[config.mk]
export PLATFORM = ihp-sg13g2
export DESIGN_NAME = pll_lock_supervisor
export DESIGN_NICKNAME = d
export VERILOG_FILES = /design/src/rtl/pll_lock_supervisor.sv
export SDC_FILE = /design/constraint.sdc
export NUM_CORES = 1
export LEC_CHECK = 0
export BUFFER_PORTS_ARGS = -buffer_cell sg13g2_buf_2
export CAP_MARGIN = 20
export CORE_MARGIN = 24
export CORE_UTILIZATION = 35
export CTS_CLUSTER_DIAMETER = 80
export CTS_CLUSTER_SIZE = 7
export DETAILED_ROUTE_END_ITERATION = 16
export SLEW_MARGIN = 0
export SYNTH_ARGS = -nofsm -noshare
export SYNTH_HDL_FRONTEND = slang
export SYNTH_SLANG_ARGS = --single-unit
export TNS_END_PERCENT = 30
[constraint.sdc]
create_clock -name CLK -period 1.4 [get_ports CLK]
set_clock_uncertainty 0.1 [all_clocks]
set_input_delay 0.21 -clock CLK [delete_from_list [all_inputs] [get_ports CLK]]
set_output_delay 0.21 -clock CLK [all_outputs]
set_load 0.01 [all_outputs]
[src/rtl/pll_lock_supervisor.sv]
// Per-channel sequencer for SB_PLL40 reset/bypass, LOCK filtering, timeout retry
// and DYNAMICDELAY ownership. Every output is a register one stage behind the FSM.
module pll_lock_supervisor #(
  parameter int         NCH          = 2,
  parameter int         RST_CYCLES   = 16,
  parameter int         LOCK_FILT    = 64,
  parameter int         LOCK_TIMEOUT = 4096,
  parameter int         MAX_RETRY    = 3,
  parameter logic [7:0] DLY_INIT     = 8'h00
) (
  input  logic             CLK,
  input  logic             RESETB,
  input  logic [NCH-1:0]   ENABLE,
  input  logic [NCH-1:0]   LOCK_IN,
  input  logic             DLY_WE,
  input  logic [1:0]       DLY_CH,
  input  logic [7:0]       DLY_DATA,
  output logic [NCH-1:0]   PLL_RESETB,
  output logic [NCH-1:0]   BYPASS,
  output logic [8*NCH-1:0] DYNAMICDELAY,
  output logic [NCH-1:0]   LOCKED,
  output logic [NCH-1:0]   FAULT
);

  localparam int RC_W = $clog2(RST_CYCLES + 1);
  localparam int FC_W = $clog2(LOCK_FILT + 1);
  localparam int TC_W = $clog2(LOCK_TIMEOUT + 1);
  localparam int RT_W = $clog2(MAX_RETRY + 1);

  localparam logic [RC_W-1:0] RC_LAST = RC_W'(RST_CYCLES - 1);
  localparam logic [FC_W-1:0] FC_LAST = FC_W'(LOCK_FILT - 1);
  localparam logic [TC_W-1:0] TC_LAST = TC_W'(LOCK_TIMEOUT - 1);
  localparam logic [RT_W-1:0] RT_LAST = RT_W'(MAX_RETRY - 1);

  typedef enum logic [2:0] {
    ST_OFF, ST_RESET, ST_WAIT, ST_LOCKED, ST_FAULT
  } state_t;

  for (genvar c = 0; c < NCH; c++) begin : g_ch
    state_t          r_state, w_state_nxt;
    logic            r_sync1, r_sync2;
    logic [RC_W-1:0] r_rst_cnt, w_rst_cnt_nxt;
    logic [FC_W-1:0] r_flt_cnt, w_flt_cnt_nxt;
    logic [TC_W-1:0] r_tmo_cnt, w_tmo_cnt_nxt;
    logic [RT_W-1:0] r_retry, w_retry_nxt;
    logic [7:0]      r_dly, r_dly_o;
    logic            r_rstb_o, r_byp_o, r_lck_o, r_flt_o;
    logic            w_wr;

    // Writes to channels >= NCH never match any channel and are dropped.
    assign w_wr = DLY_WE && (DLY_CH == 2'(c));

    always_ff @(posedge CLK or negedge RESETB) begin
      if (!RESETB) begin
        r_state   <= ST_OFF;
        r_sync1   <= 1'b0;
        r_sync2   <= 1'b0;
        r_rst_cnt <= '0;
        r_flt_cnt <= '0;
        r_tmo_cnt <= '0;
        r_retry   <= '0;
        r_dly     <= DLY_INIT;
        r_dly_o   <= DLY_INIT;
        r_rstb_o  <= 1'b0;
        r_byp_o   <= 1'b1;
        r_lck_o   <= 1'b0;
        r_flt_o   <= 1'b0;
      end else begin
        r_sync1   <= LOCK_IN[c];
        r_sync2   <= r_sync1;
        r_state   <= w_state_nxt;
        r_rst_cnt <= w_rst_cnt_nxt;
        r_flt_cnt <= w_flt_cnt_nxt;
        r_tmo_cnt <= w_tmo_cnt_nxt;
        r_retry   <= w_retry_nxt;
        if (w_wr) r_dly <= DLY_DATA;
        r_dly_o   <= r_dly;
        r_rstb_o  <= (r_state == ST_WAIT) || (r_state == ST_LOCKED);
        r_byp_o   <= !((r_state == ST_WAIT) || (r_state == ST_LOCKED));
        r_lck_o   <= (r_state == ST_LOCKED);
        r_flt_o   <= (r_state == ST_FAULT);
      end
    end

    // Counters default to zero so they clear on every state exit and never wrap.
    always_comb begin
      w_state_nxt   = r_state;
      w_rst_cnt_nxt = '0;
      w_flt_cnt_nxt = '0;
      w_tmo_cnt_nxt = '0;
      w_retry_nxt   = r_retry;
      case (r_state)
        ST_OFF: begin
          w_retry_nxt = '0;
          if (ENABLE[c]) w_state_nxt = ST_RESET;
        end
        ST_RESET: begin
          if (r_rst_cnt == RC_LAST) w_state_nxt = ST_WAIT;
          else                      w_rst_cnt_nxt = r_rst_cnt + 1'b1;
        end
        ST_WAIT: begin
          if (w_wr) begin
            w_state_nxt = ST_RESET;
            w_retry_nxt = '0;
          end else if (r_sync2 && (r_flt_cnt == FC_LAST)) begin
            w_state_nxt = ST_LOCKED;
            w_retry_nxt = '0;
          end else if (r_tmo_cnt == TC_LAST) begin
            w_retry_nxt = r_retry + 1'b1;
            w_state_nxt = (r_retry == RT_LAST) ? ST_FAULT : ST_RESET;
          end else begin
            w_flt_cnt_nxt = r_sync2 ? (r_flt_cnt + 1'b1) : '0;
            w_tmo_cnt_nxt = r_tmo_cnt + 1'b1;
          end
        end
        ST_LOCKED: begin
          if (w_wr) begin
            w_state_nxt = ST_RESET;
            w_retry_nxt = '0;
          end else if (!r_sync2) begin
            w_state_nxt = ST_RESET;
          end
        end
        ST_FAULT: w_state_nxt = ST_FAULT;
        default:  w_state_nxt = ST_OFF;
      endcase
      if (!ENABLE[c]) begin
        w_state_nxt   = ST_OFF;
        w_rst_cnt_nxt = '0;
        w_flt_cnt_nxt = '0;
        w_tmo_cnt_nxt = '0;
      end
    end

    assign PLL_RESETB[c]         = r_rstb_o;
    assign BYPASS[c]             = r_byp_o;
    assign LOCKED[c]             = r_lck_o;
    assign FAULT[c]              = r_flt_o;
    assign DYNAMICDELAY[8*c +: 8] = r_dly_o;
  end

endmodule

After elaboration in Yosys (flattened, before gate mapping)
Cells that the tools add are included.
{"block": "word_totals", "reg_bits": 104, "in_bits": 17}
{"block": "classes", "add_sub_neg": 8, "n_eq_ne": 27, "muxes": 56, "n_reduce_logical": 17}
{"op": "two-way mux 13 bit", "n": 10}
{"op": "two-way mux 7 bit", "n": 12}
{"op": "two-way mux 3 bit", "n": 16}
{"op": "two-way mux 5 bit", "n": 6}
{"op": "one-hot mux 3 bit (5 select lines)", "n": 2}
{"op": "adder 13 x 1 -> 13 bit (second input constant)", "n": 2}
{"op": "equality test 13 x 12 -> 1 bit (second input constant)", "n": 2}
{"op": "two-way mux 2 bit", "n": 8}
{"op": "adder 7 x 1 -> 7 bit (second input constant)", "n": 2}
{"op": "equality test 7 x 6 -> 1 bit (second input constant)", "n": 2}
{"op": "equality test 3 x 2 -> 1 bit (second input constant)", "n": 4}
{"op": "one-hot mux 2 bit (3 select lines)", "n": 2}
{"op": "AND reduction 3 bit", "n": 4}
{"op": "adder 5 x 1 -> 5 bit (second input constant)", "n": 2}
{"op": "equality test 5 x 4 -> 1 bit (second input constant)", "n": 2}
{"op": "inequality test 5 x 3 -> 1 bit (second input constant)", "n": 2}
{"op": "inequality test 4 x 2 -> 1 bit (second input constant)", "n": 2}
{"op": "inequality test 4 bit (second input constant)", "n": 2}
{"op": "equality test 3 x 1 -> 1 bit (second input constant)", "n": 2}
{"op": "equality test 3 bit (second input constant)", "n": 2}
{"op": "logical NOT 3 bit", "n": 2}
{"op": "inequality test 3 bit (second input constant)", "n": 2}
{"op": "nonzero test 3 bit", "n": 2}
{"op": "adder 2 x 1 -> 2 bit (second input constant)", "n": 2}
{"op": "other kinds (7)", "n": 14}

Logic depth before layout (Yosys ltp)
Gate-level depths: netlist (run 1).
{"block": "logic_depth", "depth_word": 7, "depth_mapped": 7}

Worst setup path before layout (run 1)
Ideal clock, no wire load.
{"block": "synth_timing", "kind": "register -> register", "start": "register g_ch[0].r_flt_cnt[0]", "end": "register g_ch[0].r_state[0]", "setup_time_ns": 0.121, "arrival_ns": 0.955, "slack_ns": 0.224, "path_stages_with_launch": 6, "n_path_buf": 0, "period_less_slack_ns": 1.176, "path_cell_list": "dfrbpq_1 -> nand4_1 -> nor4_2 -> nor4_2 -> or3_1 -> a21oi_2"}
{"block": "synth_between", "elab_chain_len": 6}
{"item": "start, declared", "line": "43", "rtl": "logic [FC_W-1:0] r_flt_cnt, w_flt_cnt_nxt;"}
{"item": "start signal, assigned", "line": "73", "rtl": "r_flt_cnt <= w_flt_cnt_nxt;"}
{"item": "equality test 7 x 6 -> 1 bit *", "line": "105", "rtl": "end else if (r_sync2 && (r_flt_cnt == FC_LAST)) begin"}
{"item": "logical AND 1 bit *", "line": "105"}
{"item": "two-way mux 3 bit", "line": "105"}
{"item": "two-way mux 3 bit", "line": "102", "rtl": "if (w_wr) begin"}
{"item": "one-hot mux 3 bit (5 select lines)", "line": "92", "rtl": "case (r_state)"}
{"item": "two-way mux 3 bit", "line": "127", "rtl": "if (!ENABLE[c]) begin"}
{"item": "end signal, assigned", "line": "71", "rtl": "r_state <= w_state_nxt;"}
{"item": "end, declared", "line": "40", "rtl": "state_t r_state, w_state_nxt;"}
Mark *: on every way between the ends. The rest lies on a longest branch, timed or not.
A chain may end at the register's enable or synchronous reset.

Worst setup path after layout (run 1)
{"block": "layout_timing", "start": "register g_ch[1].r_tmo_cnt[5]", "end": "register g_ch[1].r_state[1]"}
{"block": "layout_between", "elab_chain_len": 3}
{"item": "start, declared", "line": "44", "rtl": "logic [TC_W-1:0] r_tmo_cnt, w_tmo_cnt_nxt;"}
{"item": "start signal, assigned", "line": "74", "rtl": "r_tmo_cnt <= w_tmo_cnt_nxt;"}
{"item": "equality test 13 x 12 -> 1 bit", "line": "108", "rtl": "end else if (r_tmo_cnt == TC_LAST) begin"}
{"item": "inequality test 5 x 3 -> 1 bit (no source line)"}
{"item": "AND reduction 3 bit (no source line)"}
{"item": "end signal, assigned", "line": "71"}
{"item": "end, declared", "line": "40"}
Every way passes these cells.

==> results of run 1 <==
## routing by layer
layer	vias up	track usage
Metal5	-	0
Metal4	0	0
Metal3	24	0.0622
Metal2	1296	0.105
Metal1	1525	-
## path summary, 6_finish.rpt
check	start	endpoint	cells past startpoint	slack [ps]
setup / recovery	g_ch[1].r_tmo_cnt[5]$_DFF_PN0_	g_ch[1].r_state[1]$_DFFE_PN0P_	5	90
hold / removal	DLY_DATA[6]	g_ch[0].r_dly[6]$_DFFE_PN0P_	2	30
setup reg to reg	g_ch[1].r_tmo_cnt[5]$_DFF_PN0_	g_ch[1].r_state[1]$_DFFE_PN0P_	5	90
hold reg to reg	g_ch[1].r_sync1$_DFF_PN0_	g_ch[1].r_sync2$_DFF_PN0_	0	90
max in group asynchronous	RESETB	g_ch[0].r_dly_o[4]$_DFF_PN0_	3	710
min in group asynchronous	RESETB	g_ch[1].r_state[0]$_DFFE_PN0P_	1	60
## registers in the layout, summed over array words and instances (netlist names)
register,cells
g_ch.r_flt_cnt,14
g_ch.r_lck_o,2
g_ch.r_retry,4
g_ch.r_dly_o,16
g_ch.r_state,6
g_ch.r_rstb_o,2
g_ch.r_rst_cnt,10
g_ch.r_sync1,2
g_ch.r_tmo_cnt,26
g_ch.r_dly,16
g_ch.r_sync2,2
g_ch.r_byp_o,2
g_ch.r_flt_o,2
## worst max-delay path, cell delays in order, from the launching register on
cell	delay, ps
dfrbpq_1	220
nand4_1	210
nor4_2	290
nor3_2	120
or3_1	170
a21oi_1	80
## kinds of logic (layout without fill, tap and decap cells)
kind of cell	Yosys count	count (layout)	synth area share
simple gates	151	151	0.181
flops	104	104	0.644
xor+xnor	37	37	0.0679
buf+inv	36	128	0.0323
compound gates	30	30	0.0358
mux	17	17	0.0390
## cells in the mapped netlist
master	n	area, sq um
dfrbpq_1	104	5090
nor2_1	53	385
inv_1	20	109
xor2_1	20	290
o21ai_1	18	163
mux2_1	17	308
nand3_1	17	154
xnor2_1	17	247
nand2_1	14	102
nand4_1	11	120
a21oi_1	10	90.7
buf_1	10	72.6
nor3_1	9	81.6
and4_1	6	87.1
nor4_1	6	65.3
nand2b_1	5	45.4
nand3b_1	5	63.5
nor2b_1	5	45.4
and3_1	4	50.8
buf_2	4	36.3
or3_1	4	50.8
nor3_2	3	49.0
nor4_2	3	65.3
and2_1	2	18.1
a21oi_2	1	14.5
a221oi_1	1	14.5
buf_4	1	14.5
buf_8	1	23.6
nand2b_2	1	14.5
nor2b_2	1	12.7
or2_1	1	9.07
or2_2	1	10.9
## metrics by stage
step | std cells | cell area, sq um | TNS [ps] | utilization | power [mW]
final | 467 | 9360 | 0 | 0.423 | 7.56
after global routing | 467 | 9360 | -12.1 | 0.423 | 7.80
after CTS | 460 | 9260 | 0 | 0.418 | 7.61
after detailed placement | 431 | 8400 | 0 | 0.379 | 5.00
after global placement | 431 | 8400 | 0 | 0.379 | 4.99
after floorplan | 375 | 7910 | 0 | - | 4.76
## timing repair
| item | CTS | global route |
|---|---|---|
| hold buffers | 4 | 6 |
| setup endpoints to repair | 0 | 14 |
| setup buffers | 0 | 1 |
| endpoints found under the hold margin | 5 | 9 |
## cells in the final DEF, fill, tap and decap left out, drive strengths merged, types with 14 or more instances in the layout
| cell | n |
|---|---|
| xnor2 | 17 |
| inv | 28 |
| dfrbpq | 104 |
| o21ai | 18 |
| nor2 | 53 |
| buf | 90 |
| mux2 | 17 |
| nand3 | 17 |
| nand2 | 14 |
| xor2 | 20 |
## power by group through the flow
stage          clock network (mW)  registers, mW  logic [mW]
2_1_floorplan                   0           4.48       0.276
3_3_place_gp                    0           4.47       0.522
3_5_place_dp                    0           4.48       0.528
4_1_cts                      2.63           4.44       0.540
5_1_grt                      2.74           4.46       0.602
6_report                     2.59           4.44       0.538
## layout make-up
class,count,area (sq um),share of cell area
Clock buffer,17,749,0.0800
Multi-Input combinational cell,235,2560,0.273
Inverter,20,109,0.0116
Timing Repair Buffer,83,807,0.0862
Clock inverter,8,43.5,0.00465
Sequential cell,104,5090,0.544
==> results.json, run 1 <==
{
  "fmax_mhz": 764,
  "cap_viol_max_count": 0,
  "antenna_found_initial": 0,
  "drt_wl_total_um": 11600,
  "setup_viol": 0,
  "post-place-ws_ps": 41.0,
  "syn_area_per_cell_sq_um": 21.1,
  "n_tap_cell": 0,
  "metal4_wirelength_um": 83,
  "power_density_mw_per_mm2": 808,
  "cts.htree.levels": 4,
  "syn_to_final_growth_pct": 18.4,
  "tritoncts": "done",
  "cts.sinks": 104,
  "hold_violations": 0,
  "power_switching_share": 0.163,
  "cts-resized-gates": 0,
  "grt_setup_unrepaired": "yes",
  "layout-drive-gt1-share": 0.158,
  "grt_max_degree": 17,
  "nNetsFinal": 478,
  "synth.cell_area_sq_mm": 0.00791,
  "io_pins": 41,
  "synth_seq_cells": 104,
  "wl_metal2_um": 6520,
  "p_sw_mw": 1.23,
  "coreArea_sq_mm": 0.0221,
  "grt_use_total": 0.0407,
  "post_drt_wl_per_cell_um": 24.8,
  "fin_ws_ps": 90.7,
  "post-dp-hpwl_um": 8500,
  "synth_nets": 392,
  "vias": 2845,
  "antennaDiodeCount": 0,
  "io_buffers": 40,
  "holdWs_ps": 29.5,
  "n_fill_cell": 1272,
  "ys_seq_area_frac": 0.644,
  "clock_power_share": 0.342,
  "grt_pass1_wl_um": 18500,
  "drc_errors": 0,
  "antenna_left": 0,
  "top_layer": "Metal4",
  "chipHeight_um": 198,
  "start_util": 0.357,
  "dieArea_sq_mm": 0.0393,
  "hold_class": "in -> reg",
  "tightest_slew_ps": 299,
  "dr_wl_metal3_um": 4990,
  "via_per_inst": 6.09,
  "endpoint_kind": "register",
  "ctsRootBufferMaster": "buf_8",
  "intPower_mw": 6.33,
  "cp_max_fo": 5,
  "fin_crit_ps": 1310,
  "clock_path_buffers": 2,
  "leakagePower_nw": 863,
  "sequentialPowerShare": 0.587,
  "die_w_um": 198,
  "clk_pin_slew_worst_paths_ps": 30,
  "drv_fanout": 1,
  "worstSkewPairLatency_ps": 290,
  "dr.pass1.iters": 4,
  "crit_type": "reg -> reg",
  "numCtsBuffers": 17,
  "drtIter0Drc": 111,
  "status": "finished with violations",
  "peakVddDrop_mv": 10.4,
  "row_count": 39,
  "cp-start-kind": "register",
  "power_frac_comb": 0.071,
  "synthCells": 375,
  "synthDistinctLibCells": 32,
  "worst_ep_required_time_ps": 1470,
  "violations": "max-fanout violations",
  "period_share": 0.935,
  "critPathArrivalTime_ps": 1380,
  "overflow": 0,
  "grt_pass1_vias": 2977,
  "gp_congestion": 0.524,
  "maxSlewHeadroom": 0.881,
  "ys_warn_count": 1,
  "slew_violations": 0
}
Power figures use the tool's default switching activity.
==> inputs of run 2 (changes only) <==
--- a/config.mk
+++ b/config.mk
@@ -8,10 +8,11 @@
 export BUFFER_PORTS_ARGS = -buffer_cell sg13g2_buf_2
 export CAP_MARGIN = 20
 export CORE_MARGIN = 24
-export CORE_UTILIZATION = 35
+export CORE_UTILIZATION = 45
 export CTS_CLUSTER_DIAMETER = 80
 export CTS_CLUSTER_SIZE = 7
 export DETAILED_ROUTE_END_ITERATION = 16
+export PLACE_DENSITY = 0.66
 export SLEW_MARGIN = 0
 export SYNTH_ARGS = -nofsm -noshare
 export SYNTH_HDL_FRONTEND = slang
==> run 2 against run 1 <==
- the run still ends with max-fanout violations unresolved
- flip-flop and latch count stayed put
- fmax is 1.8% higher
- clock-buffer cell count stayed put
- wire length is 6.3% lower
- utilization is 11 points higher
- register-to-register slack better by 20 ps
- final cell count is 0.43% higher
- die area is 17% lower
- highest routed layer unchanged
==> results.json, run 2 (same netlist as run 1, synthesis figures left out) <==
{
  "peakVddDrop_mv": 4.26,
  "crit_type": "reg -> reg",
  "setup_viol": 0,
  "post-dp-hpwl_um": 8240,
  "power_density_mw_per_mm2": 721,
  "violations": "max-fanout violations",
  "io_buffers": 40,
  "row_count": 34,
  "largest_reg_flops": 26,
  "cp_max_fo": 6,
  "gp_congestion": 0.529,
  "r2r_cells": 5,
  "r2r_end": "g_ch[0].r_state[0]$_DFFE_PN0P_",
  "fin_crit_ps": 1290,
  "worst_ep_required_time_ps": 1520,
  "clock_path_buffers": 2,
  "antenna_left": 0,
  "die_w_um": 181,
  "start_util": 0.465,
  "grt_use_total": 0.0467,
  "nNetsFinal": 480,
  "via_per_inst": 6.00,
  "cts.sinks": 104,
  "dieArea_sq_mm": 0.0326,
  "cap_viol_max_count": 0,
  "overflow": 0,
  "slew_violations": 0,
  "io_pins": 41,
  "top_register": "g_ch.r_tmo_cnt",
  "numCtsBuffers": 17,
  "worstSkewPairLatency_ps": 340,
  "fmax_mhz": 777,
  "drtIter0Drc": 114,
  "cp-start-kind": "register",
  "tritoncts": "done",
  "endpoint_kind": "register",
  "status": "finished with violations",
  "coreArea_sq_mm": 0.0170,
  "layout-drive-gt1-share": 0.156,
  "setup_tns_ps": 0,
  "post_drt_wl_per_cell_um": 23.2,
  "chipHeight_um": 181,
  "drt_wl_total_um": 10900,
  "syn_to_final_growth_pct": 14.4,
  "grt_max_degree": 17,
  "drv_fanout": 1,
  "clk_pin_slew_worst_paths_ps": 40,
  "post_cts.repair.setup_buffers": 0,
  "hold_violations": 0,
  "antennaDiodeCount": 0,
  "grt_pass1_wl_um": 18100,
  "grt_pass1_vias": 3006,
  "mostFrequentLayoutCells": "dfrbpq_1, nor2_1, buf_2, inv_1, buf_1",
  "rrSetupSlack_ps": 110,
  "dr.pass1.iters": 4,
  "grt_setup_unrepaired": "no",
  "period_share": 0.919,
  "cts-resized-gates": 0,
  "tightest_slew_ps": 303,
  "cts.htree.levels": 4,
  "drc_errors": 0,
  "ctsRootBufferMaster": "buf_4",
  "critPathArrivalTime_ps": 1400,
  "antenna_found_initial": 0,
  "r2r-start": "g_ch[0].r_tmo_cnt[0]$_DFF_PN0_",
  "hold_class": "in -> async",
  "vias": 2812,
  "fin_total_pwr_mw": 6.53,
  "top_regs": "g_ch.r_tmo_cnt (26), g_ch.r_dly (16), g_ch.r_dly_o (16)",
  "cts_hold_buf": 12,
  "maxSlewHeadroom": 0.879,
  "leakagePower_nw": 547,
  "layout_commonest_cell": "dfrbpq_1",
  "n_tap_cell": 0
}
## run 2: critical path: stages (launching register included)
cell,delay (ps)
dfrbpq_1,240
nand4_1,240
nor4_1,250
nor4_2,100
or3_1,180
a21oi_2,60
## run 2: final cells by class
cell class	count	area, sq um
Clock buffer	17	392
Clock inverter	8	43.5
Fill cell	920	7980
Inverter	20	109
Multi-Input combinational cell	235	2560
Sequential cell	104	5090
Timing Repair Buffer	85	853
## run 2: worst max path at each step
stage / startpoint / end / slack (ps) / cells after the start
2_1_floorplan: g_ch[0].r_flt_cnt[0]$_DFF_PN0_ / g_ch[0].r_state[0]$_DFFE_PN0P_ / 220 / 5
3_3_place_gp: g_ch[0].r_flt_cnt[0]$_DFF_PN0_ / g_ch[0].r_tmo_cnt[0]$_DFF_PN0_ / 140 / 5
3_5_place_dp: DLY_CH[1] / g_ch[0].r_flt_cnt[2]$_DFF_PN0_ / 120 / 7
4_1_cts: g_ch[0].r_tmo_cnt[0]$_DFF_PN0_ / g_ch[0].r_state[0]$_DFFE_PN0P_ / 120 / 5
5_1_grt: g_ch[0].r_tmo_cnt[0]$_DFF_PN0_ / g_ch[0].r_flt_cnt[2]$_DFF_PN0_ / 20 / 6
6_report: g_ch[0].r_tmo_cnt[0]$_DFF_PN0_ / g_ch[0].r_state[0]$_DFFE_PN0P_ / 110 / 5
## run 2: report_power, final
group | internal (mW) | switching, mW | total, mW
Sequential | 4.35 | 0.0806 | 4.43
Combinational | 0.247 | 0.287 | 0.534
Clock | 0.879 | 0.683 | 1.56
Total | 5.48 | 1.05 | 6.53
## run 2: through the flow
stage	cells	utilization	hold slack (ps)	instance area, sq um	setup WS, ps
2_1_floorplan	375	-	83.6	7910	224
3_3_place_gp	432	0.494	85.0	8420	140
3_5_place_dp	432	0.494	85.6	8420	119
4_1_cts	469	0.532	28.6	9050	123
5_1_grt	469	0.532	20.4	9050	15.6
6_report	469	0.532	31.6	9050	114
## run 2: metal layers
metal	track usage	vias to the layer above	wire length, um
Metal1	-	1532	-
Metal2	0.117	1272	5940
Metal3	0.0746	8	4910
Metal4	0	0	17
Metal5	0	-	0
